File: src/rtl/uart_pkg.sv
// Shared encodings for the UART transmitter/receiver pair so one register bank
// can configure both directions.
package uart_pkg;

    typedef enum logic [2:0] {
        ST_IDLE   = 3'd0,
        ST_START  = 3'd1,
        ST_DATA   = 3'd2,
        ST_PARITY = 3'd3,
        ST_STOP   = 3'd4
    } uart_state_e;

    typedef enum logic [1:0] {
        STOP_1   = 2'b00,
        STOP_0P5 = 2'b01,
        STOP_2   = 2'b10,
        STOP_1P5 = 2'b11
    } stop_len_e;

    localparam int unsigned BAUD_B_MSB = 15;
    localparam int unsigned BAUD_B_LSB = 4;
    localparam int unsigned BAUD_F_MSB = 3;
    localparam int unsigned BAUD_F_LSB = 0;

    // IrDA low pulse length, in sub-periods
    localparam logic [4:0] IRDA_PULSE_SUBS = 5'd3;

    typedef struct packed {
        logic [11:0] b;
        logic [3:0]  f;
        logic        word_len;
        logic        parity_en;
        logic        parity_type;
        stop_len_e   stop_len;
        logic        irda;
    } tx_cfg_t;

    function automatic logic [11:0] baud_b(input logic [15:0] br);
        return br[BAUD_B_MSB:BAUD_B_LSB];
    endfunction

    function automatic logic [3:0] baud_f(input logic [15:0] br);
        return br[BAUD_F_MSB:BAUD_F_LSB];
    endfunction

endpackage

File: src/rtl/uart_baud_gen.sv
// Sub-bit timing: 16 sub-periods of B clocks plus an optional 17th of F clocks.
// Outputs are registered; the *_nxt outputs give the values for the coming cycle.
module uart_baud_gen
    import uart_pkg::*;
(
    input  logic        clk_i,
    input  logic        rst_i,
    input  logic [11:0] b_i,
    input  logic [3:0]  f_i,
    input  logic        run_i,
    input  logic        clr_i,
    output logic        bit_end_o,
    output logic [4:0]  sub_cnt_nxt_o,
    output logic        sub_tick_nxt_o,
    output logic        bit_end_nxt_o
);

    logic [11:0] clk_cnt_q, clk_cnt_d;
    logic [4:0]  sub_cnt_q, sub_cnt_d;
    logic        tick_q, tick_d;
    logic        bend_q, bend_d;
    logic [11:0] b_eff;
    logic [11:0] sub_len;

    // b_i/f_i and run_i describe the cycle being entered, so the tick flags
    // are decoded one cycle early and land in registers aligned with the counters.
    always_comb begin
        b_eff     = (b_i == '0) ? 12'd1 : b_i;
        clk_cnt_d = clk_cnt_q;
        sub_cnt_d = sub_cnt_q;
        if (!run_i || clr_i) begin
            clk_cnt_d = '0;
            sub_cnt_d = '0;
        end else if (tick_q) begin
            clk_cnt_d = '0;
            sub_cnt_d = bend_q ? 5'd0 : sub_cnt_q + 5'd1;
        end else begin
            clk_cnt_d = clk_cnt_q + 12'd1;
        end
        sub_len = (sub_cnt_d == 5'd16) ? {8'd0, f_i} : b_eff;
        tick_d  = run_i && (clk_cnt_d == sub_len - 12'd1);
        bend_d  = tick_d && ((sub_cnt_d == 5'd16) || ((sub_cnt_d == 5'd15) && (f_i == '0)));
    end

    always_ff @(posedge clk_i) begin
        if (rst_i) begin
            clk_cnt_q <= '0;
            sub_cnt_q <= '0;
            tick_q    <= 1'b0;
            bend_q    <= 1'b0;
        end else begin
            clk_cnt_q <= clk_cnt_d;
            sub_cnt_q <= sub_cnt_d;
            tick_q    <= tick_d;
            bend_q    <= bend_d;
        end
    end

    assign bit_end_o      = bend_q;
    assign sub_cnt_nxt_o  = sub_cnt_d;
    assign sub_tick_nxt_o = tick_d;
    assign bit_end_nxt_o  = bend_d;

endmodule

File: src/rtl/uart_transmitter.sv
// UART transmitter: start, LSB-first data, optional parity/9th bit, stop period,
// with optional 3/16 IrDA pulse encoding.
module uart_transmitter
    import uart_pkg::*;
(
    input  logic        clk,
    input  logic        rst,
    input  logic        tx_en,
    input  logic [15:0] baud_rate,
    input  logic        word_len,
    input  logic        parity_en,
    input  logic        parity_type,
    input  logic [1:0]  stop_len,
    input  logic        irda_mode,
    input  logic        tx_vld,
    output logic        tx_rdy,
    input  logic [7:0]  tx_byte,
    input  logic        tx_bit8,
    output logic        tx_dout,
    output logic        tx_done_p,
    output logic [7:0]  tx_state
);

    uart_state_e state_q, state_d;
    tx_cfg_t     cfg_q, cfg_d;
    logic [7:0]  shreg_q, shreg_d;
    logic        bit8_q, bit8_d;
    logic        acc_q, acc_d;
    logic [2:0]  bit_cnt_q, bit_cnt_d;
    logic        dout_q, dout_d;
    logic        done_q, done_d;

    logic        accept;
    logic        gen_run;
    logic        bit_end;
    logic [4:0]  sub_nxt;
    logic        tick_nxt;
    logic        bend_nxt;
    logic [2:0]  last_idx;
    logic        par_bit;
    logic        lvl_d;
    logic        stop_last_nxt;

    // done_q marks the final stop cycle, so it doubles as the "last cycle" decode
    assign tx_rdy  = tx_en & ((state_q == ST_IDLE) | done_q);
    assign accept  = tx_vld & tx_rdy;
    assign gen_run = (state_d != ST_IDLE);

    uart_baud_gen u_baud (
        .clk_i          (clk),
        .rst_i          (rst),
        .b_i            (cfg_d.b),
        .f_i            (cfg_d.f),
        .run_i          (gen_run),
        .clr_i          (accept),
        .bit_end_o      (bit_end),
        .sub_cnt_nxt_o  (sub_nxt),
        .sub_tick_nxt_o (tick_nxt),
        .bit_end_nxt_o  (bend_nxt)
    );

    always_comb begin
        state_d   = state_q;
        cfg_d     = cfg_q;
        shreg_d   = shreg_q;
        bit8_d    = bit8_q;
        acc_d     = acc_q;
        bit_cnt_d = bit_cnt_q;
        last_idx  = (!cfg_q.word_len && cfg_q.parity_en) ? 3'd6 : 3'd7;

        if (!tx_en) begin
            state_d = ST_IDLE;
        end else begin
            case (state_q)
                ST_IDLE: ;
                ST_START: begin
                    if (bit_end) begin
                        state_d   = ST_DATA;
                        bit_cnt_d = '0;
                    end
                end
                ST_DATA: begin
                    if (bit_end) begin
                        shreg_d = {1'b0, shreg_q[7:1]};
                        acc_d   = acc_q ^ shreg_q[0];
                        if (bit_cnt_q == last_idx) begin
                            bit_cnt_d = '0;
                            state_d   = (cfg_q.parity_en || cfg_q.word_len) ? ST_PARITY : ST_STOP;
                        end else begin
                            bit_cnt_d = bit_cnt_q + 3'd1;
                        end
                    end
                end
                ST_PARITY: begin
                    if (bit_end) begin
                        state_d   = ST_STOP;
                        bit_cnt_d = '0;
                    end
                end
                ST_STOP: begin
                    if (done_q) begin
                        state_d = ST_IDLE;
                    end else if (bit_end) begin
                        bit_cnt_d = bit_cnt_q + 3'd1;
                    end
                end
                default: state_d = ST_IDLE;
            endcase

            if (accept) begin
                state_d           = ST_START;
                cfg_d.b           = baud_b(baud_rate);
                cfg_d.f           = baud_f(baud_rate);
                cfg_d.word_len    = word_len;
                cfg_d.parity_en   = parity_en;
                cfg_d.parity_type = parity_type;
                cfg_d.stop_len    = stop_len_e'(stop_len);
                cfg_d.irda        = irda_mode;
                shreg_d           = tx_byte;
                bit8_d            = tx_bit8;
                acc_d             = 1'b0;
                bit_cnt_d         = '0;
            end
        end

        par_bit = cfg_d.parity_en ? (cfg_d.parity_type ^ acc_d) : bit8_d;
        case (state_d)
            ST_START:  lvl_d = 1'b0;
            ST_DATA:   lvl_d = shreg_d[0];
            ST_PARITY: lvl_d = par_bit;
            default:   lvl_d = 1'b1;
        endcase
        dout_d = lvl_d | (cfg_d.irda && (sub_nxt >= IRDA_PULSE_SUBS));

        // Outputs are registered, so the end of the stop period is decoded one cycle ahead
        case (cfg_d.stop_len)
            STOP_1:   stop_last_nxt = bend_nxt;
            STOP_0P5: stop_last_nxt = tick_nxt && (sub_nxt == 5'd7);
            STOP_2:   stop_last_nxt = bend_nxt && (bit_cnt_d == 3'd1);
            default:  stop_last_nxt = tick_nxt && (sub_nxt == 5'd7) && (bit_cnt_d == 3'd1);
        endcase
        done_d = (state_d == ST_STOP) && stop_last_nxt;
    end

    always_ff @(posedge clk) begin
        if (rst) begin
            state_q   <= ST_IDLE;
            cfg_q     <= '0;
            shreg_q   <= '0;
            bit8_q    <= 1'b0;
            acc_q     <= 1'b0;
            bit_cnt_q <= '0;
            dout_q    <= 1'b1;
            done_q    <= 1'b0;
        end else begin
            state_q   <= state_d;
            cfg_q     <= cfg_d;
            shreg_q   <= shreg_d;
            bit8_q    <= bit8_d;
            acc_q     <= acc_d;
            bit_cnt_q <= bit_cnt_d;
            dout_q    <= dout_d;
            done_q    <= done_d;
        end
    end

    assign tx_dout   = dout_q;
    assign tx_done_p = done_q;
    assign tx_state  = {5'b0, state_q};

endmodule

File: config.mk
export PLATFORM = asap7
export DESIGN_NAME = uart_transmitter
export DESIGN_NICKNAME = d
export VERILOG_FILES = /design/src/rtl/uart_pkg.sv /design/src/rtl/uart_baud_gen.sv /design/src/rtl/uart_transmitter.sv
export SDC_FILE = /design/constraint.sdc
export NUM_CORES = 1
export LEC_CHECK = 0
export ABC_CLOCK_PERIOD_IN_PS = 713
export BUFFER_PORTS_ARGS = -buffer_cell BUFx4_ASAP7_75t_R
export CAP_MARGIN = 20
export CORE_MARGIN = 2.5
export CORE_UTILIZATION = 45
export CORNER = TC
export DETAILED_ROUTE_END_ITERATION = 8
export PLACE_DENSITY = 0.68
export SKIP_CTS_REPAIR_TIMING = 1
export SYNTH_ARGS = -nofsm -noshare
export SYNTH_HDL_FRONTEND = slang
export SYNTH_SLANG_ARGS = --single-unit
File: constraint.sdc
# times in ps, capacitances in fF
create_clock -name clk -period 713 [get_ports clk]
set_clock_uncertainty 20 [all_clocks]
set_input_delay 106.95 -clock clk [delete_from_list [all_inputs] [get_ports clk]]
set_output_delay 106.95 -clock clk [all_outputs]
set_load 3 [all_outputs]
==> metrics.md, run 1 <==
| Metric | Value |
|---|---|
| Outcome | `completed` |
| Worst-Margin Slew | `around 130 ps` |
| Pre-CTS WS | `roughly 120 ps` |
| Row count | `42` |
| Wire per inst | `2.01 um` |
| Flops & latches, synth | `slightly below 60` |
| Period utilization | `0.823` |
| Clk pwr share | `0.322` |
| Net switching power | `between 0.00006 and 0.00007 W` |
| Family with the most delay on the worst path | `simple AND/OR/NAND/NOR gates` |
| Final hold vios | `0` |
| CTS tree | `done` |
| Total Wirelength | `1.23 mm` |
| I/O pin total | `46` |
| Max Slew Vio Count | `0` |
| Leakage | `60.4 nW` |
| TNS Setup | `0 ps` |
| Final nets | `between 500 and 600` |
| RSZ-0062 raised after global routing | `no` |
| Layout area overhead | `9.82%` |
| Die span in y | `16.6 um` |
| Average size of a mapped cell | `0.122 sq um` |
| DP Area | `64.8 sq um` |
| Max Clk Rate | `~1700 MHz` |
| Antenna Nets Post-Route | `0` |
| CTS clk-pin slew, worst paths | `21 ps` |
| Slew HR | `0.597` |
| Req. time, crit path | `744 ps` |
| Combinational power share | `0.236` |
| Critical path type | `reg2reg` |
| Drc violations | `0` |
| Commonest non-fill, non-tap cell in the layout | `DFFHQNx1` |
| Clk Latency, worst-skew pair | `62 ps` |
| Switch share | `0.284` |
| Post-layout util | `0.507` |
| Total Routing Usage GR | `0.0549` |
| Yosys top cell by area | `DFFHQNx1` |
| Capturing point of the worst reg2reg path | `tx_done_p` |
| Max VDD drop | `0.000918 V` |
| Max_cap viols | `0` |
| Ys Warns | `1` |
| Critical Path Source | `state_q[1]` |
| Vias per inst | `7.08` |
| Vias | `about 4,300` |
| Top cells by area, synth | `DFFHQNx1 (28%), NAND2x1 (6.5%), AND2x2 (5.5%)` |
| Synth Instances | `between 400 and 500` |
| Num CTS Buffers | `9` |
| GRT overflow | `0` |
| Core Box Area | `131 sq um` |
| Starting DRT DRC Count | `54` |
| Startpoint types | `flop` |
| Pwr Density | `around 3500 mW/mm^2` |
| Pin count of the biggest net entering global routing | `between 40 and 50` |
| Most frequent cells in the layout | `DFFHQNx1 (59), BUFx4 (49), NAND2x1 (45)` |
| Root buf cell | `BUFx4` |
| Worst Hold Class | `reg2reg` |
| CTS Sinks | `~60` |
| Buf/Inv on CP | `1` |
| TritonRoute pass-1 iters | `4` |
| Vias in the first global route | `4,087` |
| Final WS setup | `127 ps` |
| Crit path DAT | `617 ps` |
| H-tree levels | `3` |
| Stages on worst setup path | `12` |
| Sequential fraction of the synthesis area | `0.284` |
| Die ar. | `~280 sq um` |
| CP cell instances | `AND3x4, OA21x2, AO32x1, AOI21x1, OAI21x1, BUFx3, NAND3x2, AO221x1, XNOR2x1, AND5x1, AND5x1, AND4x2` |
| Final min period | `between 500 and 600 ps` |
| Worst Setup EP | `tx_done_p` |
| Clk buf depth | `2` |
| Max FO, Critical Path | `19` |
| CP max-delay cell | `DFFHQNx1` |
| R2R Path Start | `state_q[1]` |
| Post-synthesis instance area | `60.6 sq um` |
| Final count of negative-setup-slack endpoints | `0` |
| Design Area, Final | `66.5 sq um` |
| Diodes inserted | `0` |
| Global-route wire length before repair | `2.00 mm` |
| Critical path's largest stage delay | `89 ps` |
| Area fraction of the dominant cell type after synthesis | `0.284` |
| Flop pwr share | `0.443` |
| Port bufs | `40` |
| Int Power | `0.000167 W` |
| Critical Path End Type | `flop` |
| Number of distinct library cells after synthesis | `40` |
| Final GP Congestion | `0.529` |
| Share of cells above drive strength 1 | `0.372` |
| Initial Utilization | `0.462` |
| Most frequent CP cell | `AND5x1` |
| DP Wirelength | `943 um` |
| Flop-to-flop setup slack | `approximately 130 ps` |
| DIE WIDTH | `16.6 um` |
| Worst Reg-to-Reg Cells | `12` |
[area by class of cell]
| cell class | count | area (sq um) |
|---|---|---|
| clock buffer | 13 | 1.47 |
| tie | 5 | 0.219 |
| fill | 674 | 64.5 |
| clock inverter | 3 | 0.219 |
| sequential | 59 | 17.2 |
| inverter | 32 | 1.44 |
| timing repair buffer | 45 | 4.58 |
| tap | 84 | 2.45 |
| multi-input combinational | 370 | 38.9 |
[how the worst min path moves through the flow]
stage,startpoint,endpoint,cells past startpoint
floorplan,cfg_q[2],cfg_q[2],2
global placement,shreg_q[7],shreg_q[7],2
detailed placement,shreg_q[7],shreg_q[7],2
CTS,shreg_q[7],shreg_q[7],2
global route,shreg_q[7],shreg_q[7],2
finish,shreg_q[7],shreg_q[7],2
[worst min-delay path, cell delays in order (launching register included)]
cell      delay, ps
DFFHQNx1         55
OR3x1            20
AOI21x1           9
[power by group through the flow]
| stage | registers [W] | clock network [W] | logic [W] |
|---|---|---|---|
| 2_1_floorplan | 0.000107 | 0 | 0.0000463 |
| 3_3_place_gp | 0.000107 | 0 | 0.0000547 |
| 3_5_place_dp | 0.000107 | 0 | 0.0000548 |
| 4_1_cts | 0.000103 | 0.0000764 | 0.0000551 |
| 5_1_grt | 0.000104 | 0.0000796 | 0.0000576 |
| 6_report | 0.000103 | 0.0000752 | 0.0000551 |
[routing by layer]
metal	track usage	vias to the layer above	wire, um
M7	0	-	0
M6	0	0	0
M5	0.0169	0	36
M4	0.0250	36	100
M3	0.107	181	597
M2	0.118	2333	494
M1	-	1776	-
[cell families (layout without fill, tap and decap cells)]
logic type	Yosys count	count (layout)	share of synthesized area
other	1	5	0.000722
DFF	59	59	0.284
buffers and inverters	68	93	0.0725
and+or+nand+nor	217	217	0.340
AOI/OAI and AO/OA	125	125	0.228
xor gates and xnor gates	28	28	0.0744
[synth_stat cells]
cell	number
OR2x2	9
BUFx6f	2
NOR3x1	7
NAND3x1	2
TIELOx1	1
OA22x2	1
OA31x2	1
AND3x1	34
OR3x1	18
BUFx2	24
AO221x1	2
BUFx4f	1
AO211x2	1
AND4x2	1
AND3x4	1
XNOR2x1	1
XNOR2x2	12
AOI211x1	4
OR5x1	4
XOR2x2	15
AOI21x1	8
AND5x1	6
AO21x1	37
AOI22x1	1
AND2x2	38
NOR2x1	29
OAI21x1	13
OR4x1	6
INVx1	29
BUFx3	9
AO31x2	1
AO22x1	2
DFFHQNx1	59
OA21x2	28
AND4x1	16
NAND2x1	45
NAND3x2	1
OA211x2	23
INVx2	3
AO32x1	3
[registers in the layout, summed over array words and instances (netlist names)]
signal	flops
u_baud.sub_cnt_q	5
bit_cnt_q	3
u_baud.tick_q	1
cfg_q	22
shreg_q	8
state_q	3
acc_q	1
u_baud.bit_end_o	1
u_baud.clk_cnt_q	12
tx_done_p	1
bit8_q	1
tx_dout	1
[metrics by stage]
stage / power, W / hold slack (ps) / std cells
6_report: 0.000234 / 48.8 / 611
5_1_grt: 0.000241 / 51.3 / 611
4_1_cts: 0.000235 / 48.4 / 611
3_5_place_dp: 0.000162 / 47.8 / 595
3_3_place_gp: 0.000162 / 47.2 / 595
2_1_floorplan: 0.000153 / 43.2 / 502
Note: power is estimated with default switching activity, not from simulation.
==> run 2, diff against run 1 <==
--- a/config.mk
+++ b/config.mk
@@ -5,14 +5,14 @@
 export SDC_FILE = /design/constraint.sdc
 export NUM_CORES = 1
 export LEC_CHECK = 0
-export ABC_CLOCK_PERIOD_IN_PS = 713
+export ABC_CLOCK_PERIOD_IN_PS = 485
 export BUFFER_PORTS_ARGS = -buffer_cell BUFx4_ASAP7_75t_R
 export CAP_MARGIN = 20
 export CORE_MARGIN = 2.5
 export CORE_UTILIZATION = 45
 export CORNER = TC
 export DETAILED_ROUTE_END_ITERATION = 8
-export PLACE_DENSITY = 0.68
+export PLACE_DENSITY = 0.71
 export SKIP_CTS_REPAIR_TIMING = 1
 export SYNTH_ARGS = -nofsm -noshare
 export SYNTH_HDL_FRONTEND = slang
==> constraint.sdc (replaced) <==
# times in ps, capacitances in fF
create_clock -name clk -period 485 [get_ports clk]
set_clock_uncertainty 20 [all_clocks]
set_input_delay 72.75 -clock clk [delete_from_list [all_inputs] [get_ports clk]]
set_output_delay 72.75 -clock clk [all_outputs]
set_load 3 [all_outputs]
==> run 2 against run 1 <==
Compared with the run above: the run now ends with negative setup slack unresolved; worst hold slack lost 30 ps; combinational power rose by 81%; die area stayed put; design area rose by 16%; critical path depth stayed put; register-to-register slack got worse by 140 ps; non-clock buffer count is 100 higher; critical path type unchanged.
==> metrics.md, run 2 (synthesis results as in run 1) <==
| Metric | Value |
|---|---|
| Outcome | `finished with violations` |
| Failing checks | `negative setup slack` |
| Vias in the first global route | `4,637` |
| Worst Hold Class | `in2reg` |
| M3 Use GR | `0.127` |
| Leakage | `79.6 nW` |
| Slew HR | `0.684` |
| Clk Latency, worst-skew pair | `65 ps` |
| Vias per inst | `~6.8` |
| Final count of negative-setup-slack endpoints | `3` |
| Post-layout util | `0.587` |
| Total Wirelength | `1.38 mm` |
| Switch share | `0.270` |
| Final nets | `658` |
| Layout area overhead | `27.1%` |
| Number of flip-flops in the largest register | `22` |
| H-tree levels | `3` |
| Row count | `42` |
| Fill cell count | `roughly 670` |
| CTS Sinks | `59` |
| Final WS setup | `-12.7 ps` |
| CTS tree | `done` |
| Port bufs | `40` |
| Max FO, Critical Path | `8` |
| Largest register by flop count | `cfg_q` |
| Pwr Density | `5220 mW/mm^2` |
| Most frequent cells in the layout | `BUFx3 (98), DFFHQNx1 (58), BUFx4 (49)` |
| Final GP Congestion | `0.534` |
| Int Power | `0.000293 W` |
| Flop pwr share | `0.377` |
| DIE WIDTH | `16.6 um` |
| Clk buf depth | `2` |
| Net switching power | `~0.00011 W` |
| Antenna Nets Post-Route | `0` |
| Share of cells above drive strength 1 | `0.478` |
| Combinational power share | `0.248` |
| Clk pwr share | `0.375` |
| Non-filler cells, final | `712` |
| Num CTS Buffers | `9` |
| Final hold vios | `0` |
| Req. time, crit path | `518 ps` |
| Core Box Area | `131 sq um` |
| Initial Utilization | `0.462` |
| RSZ-0062 raised after global routing | `yes` |
| Crit path DAT | `530 ps` |
| Total Routing Usage GR | `0.0593` |
| Commonest non-fill, non-tap cell in the layout | `BUFx3` |
| M4 global-route usage | `0.0282` |
| Critical path type | `reg2reg` |
| Die span in y | `16.6 um` |
| Top Registers | `cfg_q: 22 flops, u_baud.clk_cnt_q: 12 flops, shreg_q: 8 flops` |
| Startpoint types | `flop` |
| Final min period | `498 ps` |
| Diodes inserted | `0` |
| Pin count of the biggest net entering global routing | `42` |
| Inst Count DP | `around 700` |
| Wire per inst | `1.94 um` |
| Critical Path End Type | `flop` |
| Hold WS | `18.9 ps` |
| GRT overflow | `0` |
| GRT Max-Usage Layer | `M3` |
| Vias | `4,852` |
| TritonRoute pass-1 iters | `3` |
| Global-route wire length before repair | `~2.2 mm` |
| Pre-CTS WS | `-24.2 ps` |
| CTS clk-pin slew, worst paths | `23 ps` |
| Period utilization | `1.03` |
| Die ar. | `276 sq um` |
| Starting DRT DRC Count | `104` |
| Drc violations | `0` |
| M2 Use GR | `0.116` |
| Max Clk Rate | `2010 MHz` |
| Max VDD drop | `between 0.0015 and 0.002 V` |
| Worst-Margin Slew | `101 ps` |
| DP Wirelength | `1.05 mm` |
| Max_cap viols | `0` |
| Root buf cell | `BUFx4` |
| Max Slew Vio Count | `0` |
| I/O pin total | `46` |
[run 2: cell types whose count changed in the layout (fill, tap and decap cells not counted), sizes merged]
| cell | delta |
|---|---|
| BUF | +100 |
| OAI21 | +1 |
[run 2: worst paths after layout]
kind | start | to | slack (ps) | depth (start not counted)
worst max-delay path | u_baud.bit_end_o | tx_done_p | -13 | 12
worst min-delay path | tx_byte[7] | shreg_q[7] | 19 | 3
worst max register to register | u_baud.bit_end_o | tx_done_p | -13 | 12
worst min register to register | cfg_q[2] | cfg_q[2] | 47 | 2
[run 2: critical path: stages (launching register included)]
cell      delay, ps
DFFHQNx2         77
BUFx3            28
OR4x1            34
OA211x2          40
OA21x2           32
OAI21x1          22
BUFx6f           31
AO21x1           22
XNOR2x2          36
XNOR2x2          29
AND5x2           41
AND5x2           36
AND4x2           35
[run 2: power by group through the flow]
stage | Combinational, W | Sequential [W] | Clock (W)
floorplan | 0.0000682 | 0.000157 | 0
global placement | 0.0000945 | 0.000157 | 0
detailed placement | 0.0000950 | 0.000157 | 0
CTS | 0.0000955 | 0.000152 | 0.000151
global route | 0.000104 | 0.000152 | 0.000157
finish | 0.0000998 | 0.000151 | 0.000150
[run 2: through the flow]
| stage | total power [W] | cell area [sq um] | TNS (ps) |
|---|---|---|---|
| final | 0.000402 | 77.0 | -20.5 |
| after global routing | 0.000412 | 77.0 | -56.4 |
| after CTS | 0.000398 | 75.1 | -36.0 |
| after detailed placement | 0.000252 | 72.7 | -49.6 |
| after global placement | 0.000252 | 72.7 | -30.2 |
| after floorplan | 0.000225 | 61.0 | -9.99 |
[run 2: final cells by class]
| type | instances | area [sq um] | share of cell area |
|---|---|---|---|
| clock buffers | 13 | 2.11 | 0.0275 |
| clock inverters | 3 | 0.248 | 0.00322 |
| inverters | 32 | 1.44 | 0.0188 |
| multi-input cells | 371 | 39.7 | 0.515 |
| flip-flops and latches | 59 | 17.2 | 0.224 |
| well taps | 84 | 2.45 | 0.0318 |
| tie cells | 5 | 0.219 | 0.00284 |
| repair buffers | 145 | 13.6 | 0.177 |
[run 2: metal layers]
| layer | part of all wire | up-vias | wire length (um) |
|---|---|---|---|
| M1 | - | 1980 | - |
| M2 | 0.38 | 2648 | 518 |
| M3 | 0.52 | 186 | 717 |
| M4 | 0.077 | 38 | 106 |
| M5 | 0.027 | 0 | 37 |
| M6 | 0 | 0 | 0 |
| M7 | 0 | - | 0 |
==> run 3, diff against run 2 <==
--- a/config.mk
+++ b/config.mk
@@ -5,14 +5,14 @@
 export SDC_FILE = /design/constraint.sdc
 export NUM_CORES = 1
 export LEC_CHECK = 0
-export ABC_CLOCK_PERIOD_IN_PS = 485
+export ABC_CLOCK_PERIOD_IN_PS = 500
 export BUFFER_PORTS_ARGS = -buffer_cell BUFx4_ASAP7_75t_R
 export CAP_MARGIN = 20
 export CORE_MARGIN = 2.5
 export CORE_UTILIZATION = 45
 export CORNER = TC
 export DETAILED_ROUTE_END_ITERATION = 8
-export PLACE_DENSITY = 0.71
+export PLACE_DENSITY = 0.65
 export SKIP_CTS_REPAIR_TIMING = 1
 export SYNTH_ARGS = -nofsm -noshare
 export SYNTH_HDL_FRONTEND = slang
==> constraint.sdc (replaced) <==
# times in ps, capacitances in fF
create_clock -name clk -period 500 [get_ports clk]
set_clock_uncertainty 20 [all_clocks]
set_input_delay 75 -clock clk [delete_from_list [all_inputs] [get_ports clk]]
set_output_delay 75 -clock clk [all_outputs]
set_load 3 [all_outputs]
==> run 3 against run 2 <==
Compared with the run above: combinational power down 6.8%; design area decreased by 2.9%; register-to-register slack better by 12 ps; the run still ends with negative setup slack unresolved; die area unchanged; maximum frequency decreased by 0.59%; power fell by 12%; critical path type unchanged; highest routed layer unchanged; sequential power fell by 3%; worst hold slack gained 7.6 ps; clock-buffer cell count grew 1; setup slack improved by 12 ps; critical path depth is 1 higher.
==> metrics.md, run 3 (synthesis results as in run 1) <==
| Metric | Value |
|---|---|
| Starting DRT DRC Count | `83` |
| Initial Utilization | `0.462` |
| Crit path DAT | `approximately 530 ps` |
| Root buf cell | `BUFx4` |
| Final WS setup | `-0.585 ps` |
| Num CTS Buffers | `9` |
| Antenna Nets Post-Route | `0` |
| Core Box Area | `131 sq um` |
| Critical Path End Type | `flop` |
| Fill cell count | `699` |
| RSZ-0062 raised after global routing | `yes` |
| Largest register by flop count | `cfg_q` |
| Req. time, crit path | `around 530 ps` |
| Diodes inserted | `0` |
| Max VDD drop | `roughly 0.0016 V` |
| Worst Hold Class | `in2reg` |
| Period utilization | `1.00` |
| Clk Latency, worst-skew pair | `61 ps` |
| Pwr Density | `4740 mW/mm^2` |
| CTS tree | `done` |
| Final min period | `501 ps` |
| Pin count of the biggest net entering global routing | `42` |
| Outcome | `finished with violations` |
| TritonRoute pass-1 iters | `3` |
| Vias | `4,730` |
| Row count | `42` |
| Number of flip-flops in the largest register | `22` |
| Startpoint types | `flop` |
| CTS clk-pin slew, worst paths | `19 ps` |
| Die span in y | `16.6 um` |
| Share of cells above drive strength 1 | `0.458` |
| Final nets | `641` |
| DP Area | `71.8 sq um` |
| Max FO, Critical Path | `7` |
| Worst-Margin Slew | `104 ps` |
| I/O pin total | `46` |
| Port bufs | `40` |
| Max Slew Vio Count | `0` |
| Hold Path Stages | `3` |
| Wire per inst | `about 1.9 um` |
| Die ar. | `roughly 280 sq um` |
| Worst Reg-to-Reg Cells | `13` |
| GRT overflow | `0` |
| DIE WIDTH | `16.6 um` |
| H-tree levels | `3` |
| Vias per inst | `6.83` |
| CTS Sinks | `59` |
| Critical path type | `reg2reg` |
| Slew HR | `0.676` |
| Vias in the first global route | `4,495` |
| Global-route wire length before repair | `roughly 2.1 mm` |
| Total Wirelength | `1.34 mm` |
| Most frequent cells in the layout | `BUFx3 (75), DFFHQNx1 (59), BUFx4 (49)` |
| Final count of negative-setup-slack endpoints | `1` |
| Layout area overhead | `23.4%` |
| Drc violations | `0` |
| Max_cap viols | `0` |
| Clk buf depth | `2` |
| Max Clk Rate | `2000 MHz` |
| Commonest non-fill, non-tap cell in the layout | `BUFx3` |
| Failing checks | `negative setup slack` |
| Design Power | `0.000355 W` |
| Final GP Congestion | `0.525` |
| Leakage | `roughly 77 nW` |
| DP Wirelength | `1.05 mm` |
| Design Area, Final | `74.7 sq um` |
| Total Routing Usage GR | `0.0582` |
| Final hold vios | `0` |
| Top Registers | `cfg_q: 22 flops, u_baud.clk_cnt_q: 12 flops, shreg_q: 8 flops` |
==> run 3: cell type report <==
cell class | instances | area (sq um) | share of cell area
Sequential cell | 59 | 17.2 | 0.230
Multi-Input combinational cell | 371 | 39.2 | 0.524
Timing Repair Buffer | 128 | 12.5 | 0.167
Inverter | 32 | 1.46 | 0.0195
Tap cell | 84 | 2.45 | 0.0328
Tie cell | 5 | 0.219 | 0.00293
Clock buffer | 14 | 1.76 | 0.0236
==> run 3: routing by layer <==
metal  global-route usage  part of all wire  up-vias  wire (um)
M6                      0                 0        0          0
M7                      0                 0        -          0
M1                      -                 -     1943          -
M4                 0.0187             0.074       40        100
M2                  0.116              0.38     2548        509
M5                 0.0205             0.034        0         46
M3                  0.125              0.51      199        687
==> run 3: final timing paths <==
check               end  slack, ps       start
max           tx_done_p       -0.6  state_q[1]
max reg2reg   tx_done_p       -0.6  state_q[1]
min          shreg_q[7]         26  tx_byte[7]
min reg2reg    cfg_q[2]         46    cfg_q[2]
==> run 3: stage by stage <==
step / instances / hold WS (ps) / TNS, ps / worst slack [ps] / util
6_report: 693 / 26.5 / -0.585 / -0.585 / 0.570
3_3_place_gp: 670 / 47.2 / -17.0 / -10.8 / 0.548
3_5_place_dp: 670 / 47.5 / -25.4 / -16.0 / 0.548
4_1_cts: 684 / 23.5 / -23.2 / -13.9 / 0.562
5_1_grt: 693 / 21.9 / -8.72 / -7.82 / 0.570
2_1_floorplan: 502 / 43.2 / 0 / 2.87 / -
==> run 3: critical path, stage by stage (launching register included) <==
cell and delay, ps:
DFFHQNx1 61, BUFx3 32, INVx2 14, XNOR2x2 35, OR4x1 41, OA21x2 25, OAI21x1 23, BUFx6f 33
AO21x1 21, XNOR2x2 36, XNOR2x2 30, AND5x1 35, AND5x1 42, AND4x2 37
==> run 3: power by group <==
part | total, W | switching (W) | internal, W | leakage (nW)
Clock | 0.000114 | 0.0000497 | 0.0000645 | 2.27
Combinational | 0.0000930 | 0.0000421 | 0.0000509 | 61.3
Sequential | 0.000147 | 0.00000254 | 0.000145 | 13.0
Total | 0.000355 | 0.0000943 | 0.000260 | 76.6
